### config.mk
export PLATFORM = ihp-sg13g2
export DESIGN_NAME = hilo_unit_flat
export DESIGN_NICKNAME = d
export VERILOG_FILES = /design/src/rtl/hilo_unit_if.sv /design/src/rtl/hilo_unit.sv /design/src/flat_wrapper.sv
export SDC_FILE = /design/constraint.sdc
export NUM_CORES = 1
export LEC_CHECK = 0
export ABC_CLOCK_PERIOD_IN_PS = 4200
export BUFFER_PORTS_ARGS = -buffer_cell sg13g2_buf_2
export CAP_MARGIN = 25
export CELL_PAD_IN_SITES_DETAIL_PLACEMENT = 0
export CELL_PAD_IN_SITES_GLOBAL_PLACEMENT = 2
export CORE_MARGIN = 25
export CORE_UTILIZATION = 32
export DETAILED_ROUTE_END_ITERATION = 7
export PLACE_DENSITY = 0.91
export SLEW_MARGIN = 5
export SYNTH_ARGS = -nofsm -noshare
export SYNTH_HDL_FRONTEND = slang
export SYNTH_SLANG_ARGS = --single-unit
### constraint.sdc
create_clock -name clk -period 4.2 [get_ports clk]
set_clock_uncertainty 0.05 [all_clocks]
set_input_delay 0.42 -clock clk [delete_from_list [all_inputs] [get_ports clk]]
set_output_delay 0.42 -clock clk [all_outputs]
set_load 0.01 [all_outputs]
### src/rtl/hilo_unit_if.sv
// HI/LO stage bus: op issue, multiplier result and architectural HI/LO.
// master = pipeline/multiplier side, slave = hilo_unit.
interface hilo_unit_if;
   logic        op_valid;
   logic [2:0]  op;
   logic [31:0] mt_data;
   logic        mlt_halt;
   logic [63:0] prod;
   logic        busy;
   logic [31:0] hi;
   logic [31:0] lo;

   modport master (
      output op_valid, op, mt_data, mlt_halt, prod,
      input  busy, hi, lo
   );

   modport slave (
      input  op_valid, op, mt_data, mlt_halt, prod,
      output busy, hi, lo
   );
endinterface

### src/rtl/hilo_unit.sv
// HI/LO register stage after the 2-cycle multiplier.
// Optional MADD/MSUB accumulate enabled by defining HILO_MADD_EN.
module hilo_unit (
   input logic      clk,
   input logic      reset,
   hilo_unit_if.slave bus
);
   localparam logic [1:0] IDLE     = 2'd0;
   localparam logic [1:0] WAIT_MUL = 2'd1;
   localparam logic [1:0] ACCUM    = 2'd2;

   localparam logic [2:0] OP_MUL  = 3'd0;
   localparam logic [2:0] OP_MADD = 3'd1;
   localparam logic [2:0] OP_MSUB = 3'd2;
   localparam logic [2:0] OP_MTHI = 3'd3;
   localparam logic [2:0] OP_MTLO = 3'd4;

   logic [1:0]  state;
   logic [31:0] hi_q;
   logic [31:0] lo_q;
   logic        is_mul;
   logic        is_acc;

`ifdef HILO_MADD_EN
   logic [2:0]  op_q;
   logic [63:0] prod_q;
   logic [63:0] acc_res;
`endif

   assign is_mul = (bus.op == OP_MUL);

`ifdef HILO_MADD_EN
   assign is_acc = (bus.op == OP_MADD) || (bus.op == OP_MSUB);
`else
   assign is_acc = 1'b0;
`endif

`ifdef HILO_MADD_EN
   // Accumulate result: modulo 2^64, carry/borrow dropped
   always_comb begin
      acc_res = {hi_q, lo_q} + prod_q;
      if (op_q == OP_MSUB)
         acc_res = {hi_q, lo_q} - prod_q;
   end
`endif

   // HI/LO state machine; ops arriving while busy are dropped
   always_ff @(posedge clk or posedge reset) begin
      if (reset) begin
         state <= IDLE;
         hi_q  <= '0;
         lo_q  <= '0;
`ifdef HILO_MADD_EN
         op_q   <= OP_MUL;
         prod_q <= '0;
`endif
      end else begin
         unique case (state)
            IDLE: begin
               if (bus.op_valid) begin
                  if (bus.op == OP_MTHI)
                     hi_q <= bus.mt_data;
                  else if (bus.op == OP_MTLO)
                     lo_q <= bus.mt_data;
                  else if (is_mul || is_acc) begin
`ifdef HILO_MADD_EN
                     op_q <= bus.op;
`endif
                     state <= WAIT_MUL;
                  end
               end
            end
            WAIT_MUL: begin
               if (!bus.mlt_halt) begin
`ifdef HILO_MADD_EN
                  if (op_q == OP_MUL) begin
                     {hi_q, lo_q} <= bus.prod;
                     state        <= IDLE;
                  end else begin
                     prod_q <= bus.prod;
                     state  <= ACCUM;
                  end
`else
                  {hi_q, lo_q} <= bus.prod;
                  state        <= IDLE;
`endif
               end
            end
`ifdef HILO_MADD_EN
            ACCUM: begin
               {hi_q, lo_q} <= acc_res;
               state        <= IDLE;
            end
`endif
            default: state <= IDLE;
         endcase
      end
   end

   assign bus.busy = (state != IDLE);
   assign bus.hi   = hi_q;
   assign bus.lo   = lo_q;
endmodule

### src/flat_wrapper.sv
// flat-port wrapper written by rule: the top's interface ports become plain ports
module hilo_unit_flat 
  (clk, reset, bus_op_valid, bus_op, bus_mt_data, bus_mlt_halt, bus_prod, bus_busy, bus_hi, bus_lo);
  hilo_unit_if bus_i ();
  input logic clk;
  input logic reset;
  input wire logic [$bits(bus_i.op_valid)-1:0] bus_op_valid;
  input wire logic [$bits(bus_i.op)-1:0] bus_op;
  input wire logic [$bits(bus_i.mt_data)-1:0] bus_mt_data;
  input wire logic [$bits(bus_i.mlt_halt)-1:0] bus_mlt_halt;
  input wire logic [$bits(bus_i.prod)-1:0] bus_prod;
  output wire logic [$bits(bus_i.busy)-1:0] bus_busy;
  output wire logic [$bits(bus_i.hi)-1:0] bus_hi;
  output wire logic [$bits(bus_i.lo)-1:0] bus_lo;
  assign bus_i.op_valid = bus_op_valid;
  assign bus_i.op = bus_op;
  assign bus_i.mt_data = bus_mt_data;
  assign bus_i.mlt_halt = bus_mlt_halt;
  assign bus_i.prod = bus_prod;
  assign bus_busy = bus_i.busy;
  assign bus_hi = bus_i.hi;
  assign bus_lo = bus_i.lo;
  hilo_unit u_core (.clk(clk), .reset(reset), .bus(bus_i));
endmodule
# Yosys cells after proc, flatten, opt, wreduce, memory -nomap -nowiden
# Index checks and enable logic that the tools add are counted.
[word_totals]
regBits = 66
latch_bits = 0
ram_bits = 0
mem_bits_ro = 0
in_bits = 103
out_inout_bits = 65
wordCells = 35
memories = 0
[op_classes]
add_sub_neg = 0
mul = 0
div_mod_pow = 0
n_lt_le_gt_ge = 0
eq_ne = 10
shifts = 0
n_mux = 15
bitwise_logic = 0
n_reduce_logical = 7
[op_table]
columns = ["op", "count"]
rows = [
  ["32-bit 2-to-1 mux", 7],
  ["32-bit one-hot mux with 2 select lines", 2],
  ["2-bit 2-to-1 mux", 5],
  ["5-bit AND reduction", 2],
  ["2-bit != test (second input constant)", 4],
  ["2-bit by 1-bit != test with 1-bit output (second input constant)", 3],
  ["2-bit one-hot mux with 2 select lines", 1],
  ["4-bit AND reduction", 1],
  ["2-bit nonzero test", 2],
  ["3-bit by 2-bit equality test with 1-bit output (second input constant)", 1],
  ["3-bit equality test (second input constant)", 1],
  ["3-bit logical NOT", 1],
  ["2-bit by 1-bit equality test with 1-bit output (second input constant)", 1],
  ["2-bit logical NOT", 1],
]

# Longest topological paths before layout
# Gate-level depths: netlist of the first run.
[logic_depth]
word_depth = 6
mapped_depth = 6
depth_no_buf = 3

# Least setup slack after synthesis of the first run
# OpenSTA, ideal clock, no wires.
[synth_path]
kind = "in2reg"
start = "input port bus_op[2]"
end = "register u_core.hi_q[0] (netlist: u_core.bus.hi[0])"
setup_ns = 0.138
t_arrival_ns = 0.993
t_required_ns = 4.012
path_slack_ns = 3.019
stages = 6
path_buffers = 3
path_cell_list = "buf_4 nand2b_1 or3_1 buf_4 buf_8 a221oi_1"
[synth_between]
elab_chain_len = 3
[synth_rtl]
columns = ["item", "line", "source"]
rows = [
  ["start: declaration", "flat_wrapper.sv:8", "input wire logic [$bits(bus_i.op)-1:0] bus_op;"],
  ["3-bit by 2-bit equality test with 1-bit output", "hilo_unit.sv:61", "if (bus.op == OP_MTHI)"],
  ["2-bit by 1-bit != test with 1-bit output (no line)", "--", ""],
  ["4-bit AND reduction (no line)", "--", ""],
  ["end signal: assignment", "hilo_unit.sv:62", "hi_q <= bus.mt_data;"],
  ["end signal: assignment", "hilo_unit.sv:84", "{hi_q, lo_q} <= bus.prod;"],
  ["end: declaration", "hilo_unit.sv:19", "logic [31:0] hi_q;"],
]
# Every way passes these cells.
# A chain may end at the register's enable or synchronous reset.

# Worst setup path after layout of the first run
[layout_path]
start = "register u_core.state[0]"
end = "register u_core.lo_q[18] (netlist: u_core.bus.lo[18])"
[layout_between]
elab_chain_len = 3
elab_cells_between_ends = 9
classes_between = "eq/ne (5); mux (1); reduce/logical (3)"
[layout_rtl]
columns = ["item", "line", "source"]
rows = [
  ["start: declaration", "hilo_unit.sv:18", "logic [1:0] state;"],
  ["start signal: assignment", "hilo_unit.sv:50", "state <= IDLE;"],
  ["start signal: assignment", "hilo_unit.sv:69", "state <= WAIT_MUL;"],
  ["start signal: assignment", "hilo_unit.sv:85", "state <= IDLE;"],
  ["2-bit by 1-bit equality test with 1-bit output or 2-bit logical NOT (tied branches)", "hilo_unit.sv:58", "unique case (state)"],
  ["2-bit != test (no line), or another cell as far along", "--", ""],
  ["5-bit AND reduction (no line)", "--", ""],
  ["end signal: assignment", "hilo_unit.sv:64", "lo_q <= bus.mt_data;"],
  ["end signal: assignment", "hilo_unit.sv:84", ""],
  ["end: declaration", "hilo_unit.sv:20", "logic [31:0] lo_q;"],
]
# Several ways; a longest one is shown, not always the timed one.

==> results of run 1 <==
-- power groups by stage --
stage	Combinational [µW]	Sequential, µW	Clock (µW)
2_1_floorplan	126	1100	0
3_3_place_gp	355	1080	0
3_5_place_dp	364	1080	0
4_1_cts	365	1070	495
5_1_grt	396	1080	525
6_report	355	1070	487
-- worst max-delay path by stage --
stage | startpoint | to | cells after the start
floorplan | reset | u_core.bus.hi[0] | 1
global placement | bus_mlt_halt | u_core.bus.lo[17] | 7
detailed placement | bus_mlt_halt | u_core.bus.lo[18] | 7
CTS | u_core.state[0] | u_core.bus.lo[18] | 6
global route | u_core.state[0] | u_core.bus.lo[18] | 6
finish | u_core.state[0] | u_core.bus.lo[18] | 6
-- layer usage --
layer / GRT usage, % / part of all wire (%) / up-vias
Metal1: - / - / 1767
Metal2: 17.5 / 51 / 1634
Metal3: 12.0 / 46 / 66
Metal4: 0.0994 / 2.0 / 0
Metal5: 0 / 0 / -
-- cell usage in the layout, fill, tap and decap left out --
cell	instances
buf_2	167
nor2_1	160
dfrbpq_1	65
a221oi_1	64
buf_1	53
nor2b_1	34
inv_1	18
buf_8	16
nand2b_1	3
nor4_1	2
nor3_2	1
nand4_1	1
or3_1	1
a21o_1	1
buf_4	1
-- worst min-delay path: stages --
cell      delay (ns)
buf_2           0.06
nor2_1          0.06
a221oi_1        0.04
-- layout make-up --
cell class | count | area [µm²] | share of cell area (%)
clock buffers | 17 | 392 | 4.85
clock inverters | 15 | 81.6 | 1.01
inverters | 3 | 16.3 | 0.202
multi-input cells | 267 | 2500 | 31.0
flip-flops and latches | 65 | 3180 | 39.4
repair buffers | 220 | 1900 | 23.5
-- cells by family (layout without fill, tap and decap cells) --
logic type	after synthesis	count (layout)	synth area share [%]
AND/OR/NAND/NOR	202	202	25.7
buffers and inverters	38	255	6.11
AO/OA/AOI/OAI	65	65	15.6
flip-flops	65	65	52.6
-- metrics by stage --
step,cells,setup WS (ns),total power (µW),hold slack (ns)
after floorplan,370,2.38,1230,0.284
after global placement,555,2.51,1430,0.272
after detailed placement,555,2.43,1440,0.274
after CTS,587,2.56,1930,0.198
after global routing,587,2.42,2000,0.174
final,587,2.56,1910,0.217
-- state kept, by name, indices dropped and copies added, names as in the netlist --
| register | cells |
|---|---|
| u_core.bus.hi | 32 |
| u_core.bus.lo | 32 |
| u_core.state | 1 |
==> qor.yml, run 1 <==
outcome:
  status: "finished, violations left"
  violations: "max-fanout violations"
sta:
  fin_crit_sh_pct: 39.1
  fin_crit_ns: 1.64
  tns_ns: 0
  hold_viol: 0
  rsz0062_at_grt: "no"
  worst_pin_slew_ns: 0.368
  fmax_mhz: 608
  relSlewSlack_pct: 85.3
  slew_violations: 0
  fanout_violations: 1
  finalSetupViolCount: 0
pwr:
  comb_power_share_pct: 18.6
  p_seq_share_pct: 56.0
  power.internal_uw: 1490
  p_sw_uw: 421
  ir_drop_mv: 1.69
  swShare_pct: 22.0
  clock_power_share_pct: 25.4
  power_density_nw_per_um2: 237
  leakage_uw: 0.691
setup_path:
  end_kind: "register"
  arrival_ns: 1.77
  slowest_delay_ns: 0.31
  ff2ff_setup_slack_ns: 2.56
  worstPathCellList: "nor2b_1 -> buf_1 -> buf_1 -> buf_1 -> nor2_1 -> a221oi_1"
  required_ns: 4.32
  worst-path-buf-inv: 3
  critical_path.max_fanout: 8
  timing.rr.end: "u_core.bus.lo[18]"
  cp-start-kind: "register"
  reg2reg_depth: 6
  path_class: "register to register"
  crit_path_top_delay_cell: "nor2b_1"
  critPathMostFrequentCell: "buf_1"
  crit_family: "buffers and inverters"
  r2r_start: "u_core.state[0]"
layout:
  n_antenna_cell: 0
  utilization_pct: 43.4
  nFillCells: 1224
  stdcell_area_um2: 8070
  drive_gt1_share_pct: 31.5
  final_net_count: 677
  syn_to_final_growth_pct: 33.4
hold_path:
  min_to: "u_core.bus.lo[2]"
  holdPathStages: 3
  hp-start: "bus_prod[2]"
  min_path_type: "input pin to register"
routing:
  first_iter_violations: 167
  routed_wl_mm: 19.2
  routed-wl-metal3_mm: 8.91
  vias: 3467
  drt_first_pass_iters: 4
  ant_nets: 0
  wire_per_inst_um: 32.7
  metal2_length_mm: 9.87
  drc: 0
  viasPerCell: 5.91
  routed-wl-metal4_um: 392
global_routing:
  grtUsageTotal_pct: 7.25
  grt-ovfl-total: 0
  grt_max_degree: 17
  grt_pass1_wl_mm: 28.3
  antenna_found_initial: 0
  grt_pass1_vias: 3764
synthesis:
  yosys-top-cells-area: "dfrbpq_1 (53%), nor2_1 (19%), a221oi_1 (15%), nor2b_1 (5.1%), buf_1 (2.3%)"
  ys_warn_count: 1
  synth_area_leader_cell: "dfrbpq_1"
  synth.distinct_cells: 15
  synth_seq_cells: 65
  synth_cells: 370
  synth_top_area_share_pct: 52.6
  synth_nets: 473
  synth_common_cells: "nor2_1 (160), dfrbpq_1 (65), a221oi_1 (64)"
  yosysSeqAreaShare_pct: 52.6
  synth_area_um2: 6050
  synth_flop_cell: "dfrbpq_1"
  syn_avg_cell_area_um2: 16.4
  synth.most_common_cell: "nor2_1"
clock_tree:
  ctsResizeCount: 0
  clock-sinks: 65
  cts_tree: "done"
  clk_latency_ns: 0.34
  ctsHtreeMaxLevel: 4
  ctsRootBufferMaster: "buf_4"
  clk_pin_slew_ns: 0.03
  ctsHoldBuffers: 0
  postCtsSetupBuffers: 0
  cts_buffers: 17
  clockBufferDepth: 2
placed_design:
  gp_congestion: 0.562
  io_buffers: 167
  place_area_um2: 7600
  dp.final_hpwl_mm: 16.0
die:
  coreArea_um2: 18600
  die_h_um: 188
  die_x_um: 188
  rows: 36
  initial_core_util_pct: 32.5
  tapCellCount: 0
  io_pins: 168
  die_area_um2: 35200
job:
  cap_violations: 0
No activity file was read; power rests on OpenSTA's default activity.
==> inputs of run 2 (changes only) <==
ABC_AREA = 1   (was not set)
ABC_CLOCK_PERIOD_IN_PS = 1400   (was 4200)
CORE_UTILIZATION = 27   (was 32)
PLACE_DENSITY = 0.82   (was 0.91)
clock period = 1.4 ns   (was 4.2 ns; I/O delays follow)
==> run 2 against run 1 <==
The flow still finishes with violations (max-fanout violations). Final area up 13%. Die area up 22%. Area after synthesis up 11%. Routed wire length up 4.4%. Synthesized cell count up 28%.
==> qor.yml, run 2 <==
setup_path:
  reg2reg_depth: 6
  critical_path.max_fanout: 8
  arrival_ns: 1.37
  cp-start-kind: "register"
  timing.critical_path.to: "u_core.bus.hi[19]"
  timing.rr.end: "u_core.bus.hi[19]"
  ff2ff_setup_slack_ns: 0.15
  end_kind: "register"
  r2r_start: "u_core.state[0]"
  path_class: "register to register"
  required_ns: 1.52
  setup.worst_path.start: "u_core.state[0]"
placed_design:
  dp.final_hpwl_mm: 17.0
  gp_congestion: 0.589
  io_buffers: 167
  place_area_um2: 8280
sta:
  holdWs_ns: 0.0235
  slew_violations: 0
  fin_crit_ns: 1.25
  tns_ns: 0
  rsz0062_at_grt: "no"
  fanout_violations: 1
  relSlewSlack_pct: 89.4
  worst_pin_slew_ns: 0.266
  finalSetupViolCount: 0
  fmax_mhz: 799
  hold_viol: 0
  fin_crit_sh_pct: 89.4
outcome:
  violations: "max-fanout violations"
  status: "finished, violations left"
die:
  initial_core_util_pct: 27.5
  die_area_um2: 43100
  coreArea_um2: 24300
  io_pins: 168
  rows: 41
  die_x_um: 207
  tapCellCount: 0
  die_h_um: 207
clock_tree:
  cts_buffers: 17
  clk_latency_ns: 0.29
  clockBufferDepth: 2
  ctsHtreeMaxLevel: 4
  cts_tree: "done"
  clk_pin_slew_ns: 0.03
  clock-sinks: 65
  ctsRootBufferMaster: "buf_8"
  postCtsSetupBuffers: 0
routing:
  routed_wl_mm: 20.0
  first_iter_violations: 154
  drt_first_pass_iters: 4
  vias: 3686
  routed-wl-metal3_mm: 9.09
  drc: 0
  wire_per_inst_um: 28.4
  routed-wl-metal4_um: 56
  viasPerCell: 5.24
  ant_nets: 0
  metal2_length_mm: 10.9
layout:
  final_common_cell: "buf_2"
  final_net_count: 794
  stdcell_area_um2: 9120
  n_antenna_cell: 0
  nFillCells: 1630
  syn_to_final_growth_pct: 36.1
  drive_gt1_share_pct: 32.7
  mostFrequentLayoutCells: "buf_2 (178), nand2_1 (133), nand3_1 (99), o21ai_1 (66), dfrbpq_1 (65)"
synthesis:
  synth_nets: 575
  yosys-top-cells-area: "dfrbpq_1 (48%), nand2_1 (14%), nand3_1 (13%), o21ai_1 (8.9%), nand2_2 (5.2%)"
  synth_common_cells: "nand2_1 (133), nand3_1 (99), o21ai_1 (66)"
  syn_avg_cell_area_um2: 14.2
  yosysSeqAreaShare_pct: 47.5
  synth.distinct_cells: 11
  synth_area_um2: 6700
  synth_area_leader_cell: "dfrbpq_1"
  synth_seq_cells: 65
  synth_flop_cell: "dfrbpq_1"
  synth_cells: 472
  synth_top_area_share_pct: 47.5
  synth.most_common_cell: "nand2_1"
  ys_warn_count: 1
global_routing:
  grt-ovfl-total: 0
  antenna_found_initial: 0
  grt_max_degree: 17
  grt_pass1_wl_mm: 28.9
  grtUsageTotal_pct: 6.13
  grt_pass1_vias: 4011
pwr:
  leakage_uw: 0.998
  p_sw_uw: 1590
  clock_power_share_pct: 34.5
  p_seq_share_pct: 48.0
  comb_power_share_pct: 17.5
  ir_drop_mv: 8.95
  swShare_pct: 22.3
  power_density_nw_per_um2: 780
  power.internal_uw: 5520
hold_path:
  hp-start: "bus_mlt_halt"
  min_path_type: "input pin to register"
job:
  cap_violations: 0
==> run 2: cell families after synthesis <==
logic type             after synthesis  synth area share (%)
flip-flops                          65                  47.5
AND/OR/NAND/NOR                    266                  33.2
AO/OA/AOI/OAI                       66                  8.94
buffers and inverters               75                  10.3
==> run 2: per-layer routing <==
metal	track usage, %	share of wire (%)	up-vias
Metal1	-	-	2038
Metal2	14.8	54	1629
Metal3	10.1	45	19
Metal4	0	0.28	0
Metal5	0	0	-
==> run 2: power by group through the flow <==
stage          Clock (µW)  Sequential, µW  Combinational [µW]
2_1_floorplan           0            3490                 508
3_3_place_gp            0            3430                1260
3_5_place_dp            0            3430                1280
4_1_cts              2490            3420                1290
5_1_grt              2570            3460                1400
6_report             2450            3410                1250
==> run 2: area by class of cell <==
class / instances / area, µm² / area share [%]
Clock inverter: 15 / 81.6 / 0.896
Multi-Input combinational cell: 332 / 2830 / 31.0
Clock buffer: 17 / 749 / 8.22
Inverter: 37 / 203 / 2.23
Timing Repair Buffer: 238 / 2070 / 22.7
Sequential cell: 65 / 3180 / 34.9
==> run 2: stage by stage <==
step | std cells | total power, µW | worst slack, ns | utilization, %
3_5_place_dp | 672 | 4720 | 0.0803 | 34.0
3_3_place_gp | 672 | 4690 | 0.0877 | 34.0
2_1_floorplan | 472 | 4000 | 0.427 | -
5_1_grt | 704 | 7430 | 0.00871 | 37.5
4_1_cts | 704 | 7200 | 0.0723 | 37.5
6_report | 704 | 7110 | 0.148 | 37.5
==> run 2: worst min path at each step <==
stage,depth (start not counted),to,slack (ns)
3_5_place_dp,2,u_core.bus.hi[28],0.23
4_1_cts,3,u_core.state[0],0.02
6_report,3,u_core.state[0],0.02
3_3_place_gp,2,u_core.bus.hi[28],0.23
2_1_floorplan,2,u_core.state[0],0.22
5_1_grt,3,u_core.state[0],0.02
==> run 2: what timing repair did <==
item                       CTS  global route
gates resized for setup      0             4
setup endpoints to repair    0            14
hold buffers                 0             0
==> run 2: worst max-delay path, cell delays in order (launching register included) <==
cell and delay, ns:
dfrbpq_1 0.25, nand2_2 0.11, o21ai_1 0.14, nand2_2 0.25, buf_1 0.22, nand2_1 0.07
nand2_1 0.05
==> inputs of run 3 (changes only) <==
ABC_AREA = not set   (was 1)
ABC_CLOCK_PERIOD_IN_PS = not set   (was 1400)
==> run 3 against run 2 <==
The run still ends with max-fanout violations unresolved. Combinational power decreased by 6%. Utilization up 5.6 points. Clock-buffer cell count unchanged. Sequential power is 6% lower. Global-route usage up 0.77 points. First-iteration DRC count up 76%. Fmax rose by 4.6%. Via count down 0.52%. Die area decreased by 7.3%. Critical path depth fell by 2. Non-clock buffer count is 50 higher. Largest cell class unchanged. Highest routed layer unchanged.
==> qor.yml, run 3 (synthesis results as in run 1) <==
die:
  tapCellCount: 0
  io_pins: 168
  initial_core_util_pct: 27.5
  rows: 39
  die_x_um: 200
  coreArea_um2: 22000
  die_h_um: 200
  die_area_um2: 39900
setup_path:
  end_kind: "register"
  arrival_ns: 1.29
  crit_path_top_delay_cell: "or3_1"
  critical_path.max_fanout: 8
  path_class: "register to register"
  worst-path-buf-inv: 1
  worstPathCellList: "nand2b_1 -> or3_1 -> buf_1 -> a221oi_1"
  crit_family: "simple AND/OR/NAND/NOR gates"
  required_ns: 1.49
  slowest_delay_ns: 0.27
  cp-start-kind: "register"
layout:
  drive_gt1_share_pct: 30.4
  mostFrequentLayoutCells: "buf_2 (177), nor2_1 (160), dfrbpq_1 (65), a221oi_1 (64), dlygate4sd3_1 (55)"
  final_net_count: 745
  final_common_cell: "buf_2"
  n_antenna_cell: 0
  nFillCells: 1392
  syn_to_final_growth_pct: 56.6
global_routing:
  grt_pass1_wl_mm: 30.3
  grt_pass1_vias: 4030
  grt-ovfl-total: 0
  grtUsageTotal_pct: 6.90
  grt_max_degree: 17
  antenna_found_initial: 0
routing:
  first_iter_violations: 271
  wire_per_inst_um: 31.3
  drt_first_pass_iters: 4
  routed-wl-metal3_mm: 9.41
  routed_wl_mm: 20.5
  routed-wl-metal4_um: 279
  vias: 3667
  ant_nets: 0
  viasPerCell: 5.60
  drc: 0
  metal2_length_mm: 10.8
placed_design:
  pre_cts_slack_ns: 0.179
  dp.final_hpwl_mm: 16.7
  gp_congestion: 0.566
  io_buffers: 167
pwr:
  ir_drop_mv: 14.4
  leakage_uw: 0.848
  power_density_nw_per_um2: 723
sta:
  finalSetupViolCount: 0
  hold_viol: 0
  worst_slack_ns: 0.203
  rsz0062_at_grt: "no"
  worst_pin_slew_ns: 0.228
  relSlewSlack_pct: 90.9
  fin_crit_ns: 1.20
  slew_violations: 0
  fmax_mhz: 836
  tns_ns: 0
  fin_crit_sh_pct: 85.5
  fanout_violations: 1
outcome:
  violations: "max-fanout violations"
  status: "finished, violations left"
hold_path:
  min_path_type: "input pin to register"
clock_tree:
  postCtsSetupBuffers: 0
  clock-sinks: 65
  cts_buffers: 17
  ctsHtreeMaxLevel: 4
  cts_tree: "done"
  clk_pin_slew_ns: 0.03
  ctsRootBufferMaster: "buf_8"
  clk_latency_ns: 0.29
  clockBufferDepth: 2
job:
  cap_violations: 0
[run 3: cell count changes in the layout (fill, tap and decap cells not counted), moves of 55 or more]
cell / previous run / this run
nor2_1: 2 / 160
nand2_1: 133 / 0
nand3_1: 99 / 0
o21ai_1: 66 / 0
a221oi_1: 0 / 64
dlygate4sd3_1: 0 / 55
[run 3: tightest hold or removal path: cells and delay by family]
kind                   cells  cell delay [ns]
buffers and inverters      1             0.05
and+or+nand+nor            1             0.04
AOI/OAI and AO/OA          1             0.05
[run 3: routing by layer]
layer   track usage, %  part of all wire (%)
Metal5               0                     0
Metal4               0                   1.4
Metal3            11.3                    46
Metal2            16.9                    53
[run 3: area by class of cell]
class	instances	area, µm²	share of cell area [%]
clock buffer	17	749	7.90
clock inverter	15	81.6	0.861
timing repair buffer	288	2950	31.1
inverter	3	18.1	0.191
multi-input combinational	267	2500	26.4
sequential	65	3180	33.6
[run 3: power breakdown]
part           switching, µW  total, µW  internal (µW)
Clock                    732       2470           1740
Sequential               157       3210           3050
Combinational            547       1170            626
Total                   1440       6850           5420
[run 3: worst paths after layout]
path                              startpoint                 to  slack (ns)  depth (start not counted)
hold reg to reg            u_core.bus.lo[30]  u_core.bus.lo[30]        0.28                          2
max in group asynchronous              reset   u_core.bus.lo[1]        0.90                          4
hold / removal                   bus_prod[5]   u_core.bus.lo[5]       0.006                          3
setup reg to reg             u_core.state[0]   u_core.bus.hi[9]        0.20                          4
setup / recovery             u_core.state[0]   u_core.bus.hi[9]        0.20                          4
min in group asynchronous              reset  u_core.bus.hi[16]        0.10                          2
[run 3: metrics by stage]
step | cell area (µm²) | instances | power, µW | hold WS, ns | util [%]
2_1_floorplan | 6060 | 370 | 3670 | 0.209 | -
3_3_place_gp | 7750 | 568 | 4320 | 0.271 | 35.2
3_5_place_dp | 7750 | 568 | 4340 | 0.273 | 35.2
4_1_cts | 9470 | 654 | 6940 | 0.000526 | 43.0
5_1_grt | 9480 | 655 | 7150 | 0.00131 | 43.1
6_report | 9480 | 655 | 6850 | 0.00639 | 43.1
[run 3: timing repair]
action | in CTS | in global routing
resized for setup | 0 | 0
hold endpoints to repair | 54 | 1
hold buffers | 54 | 1
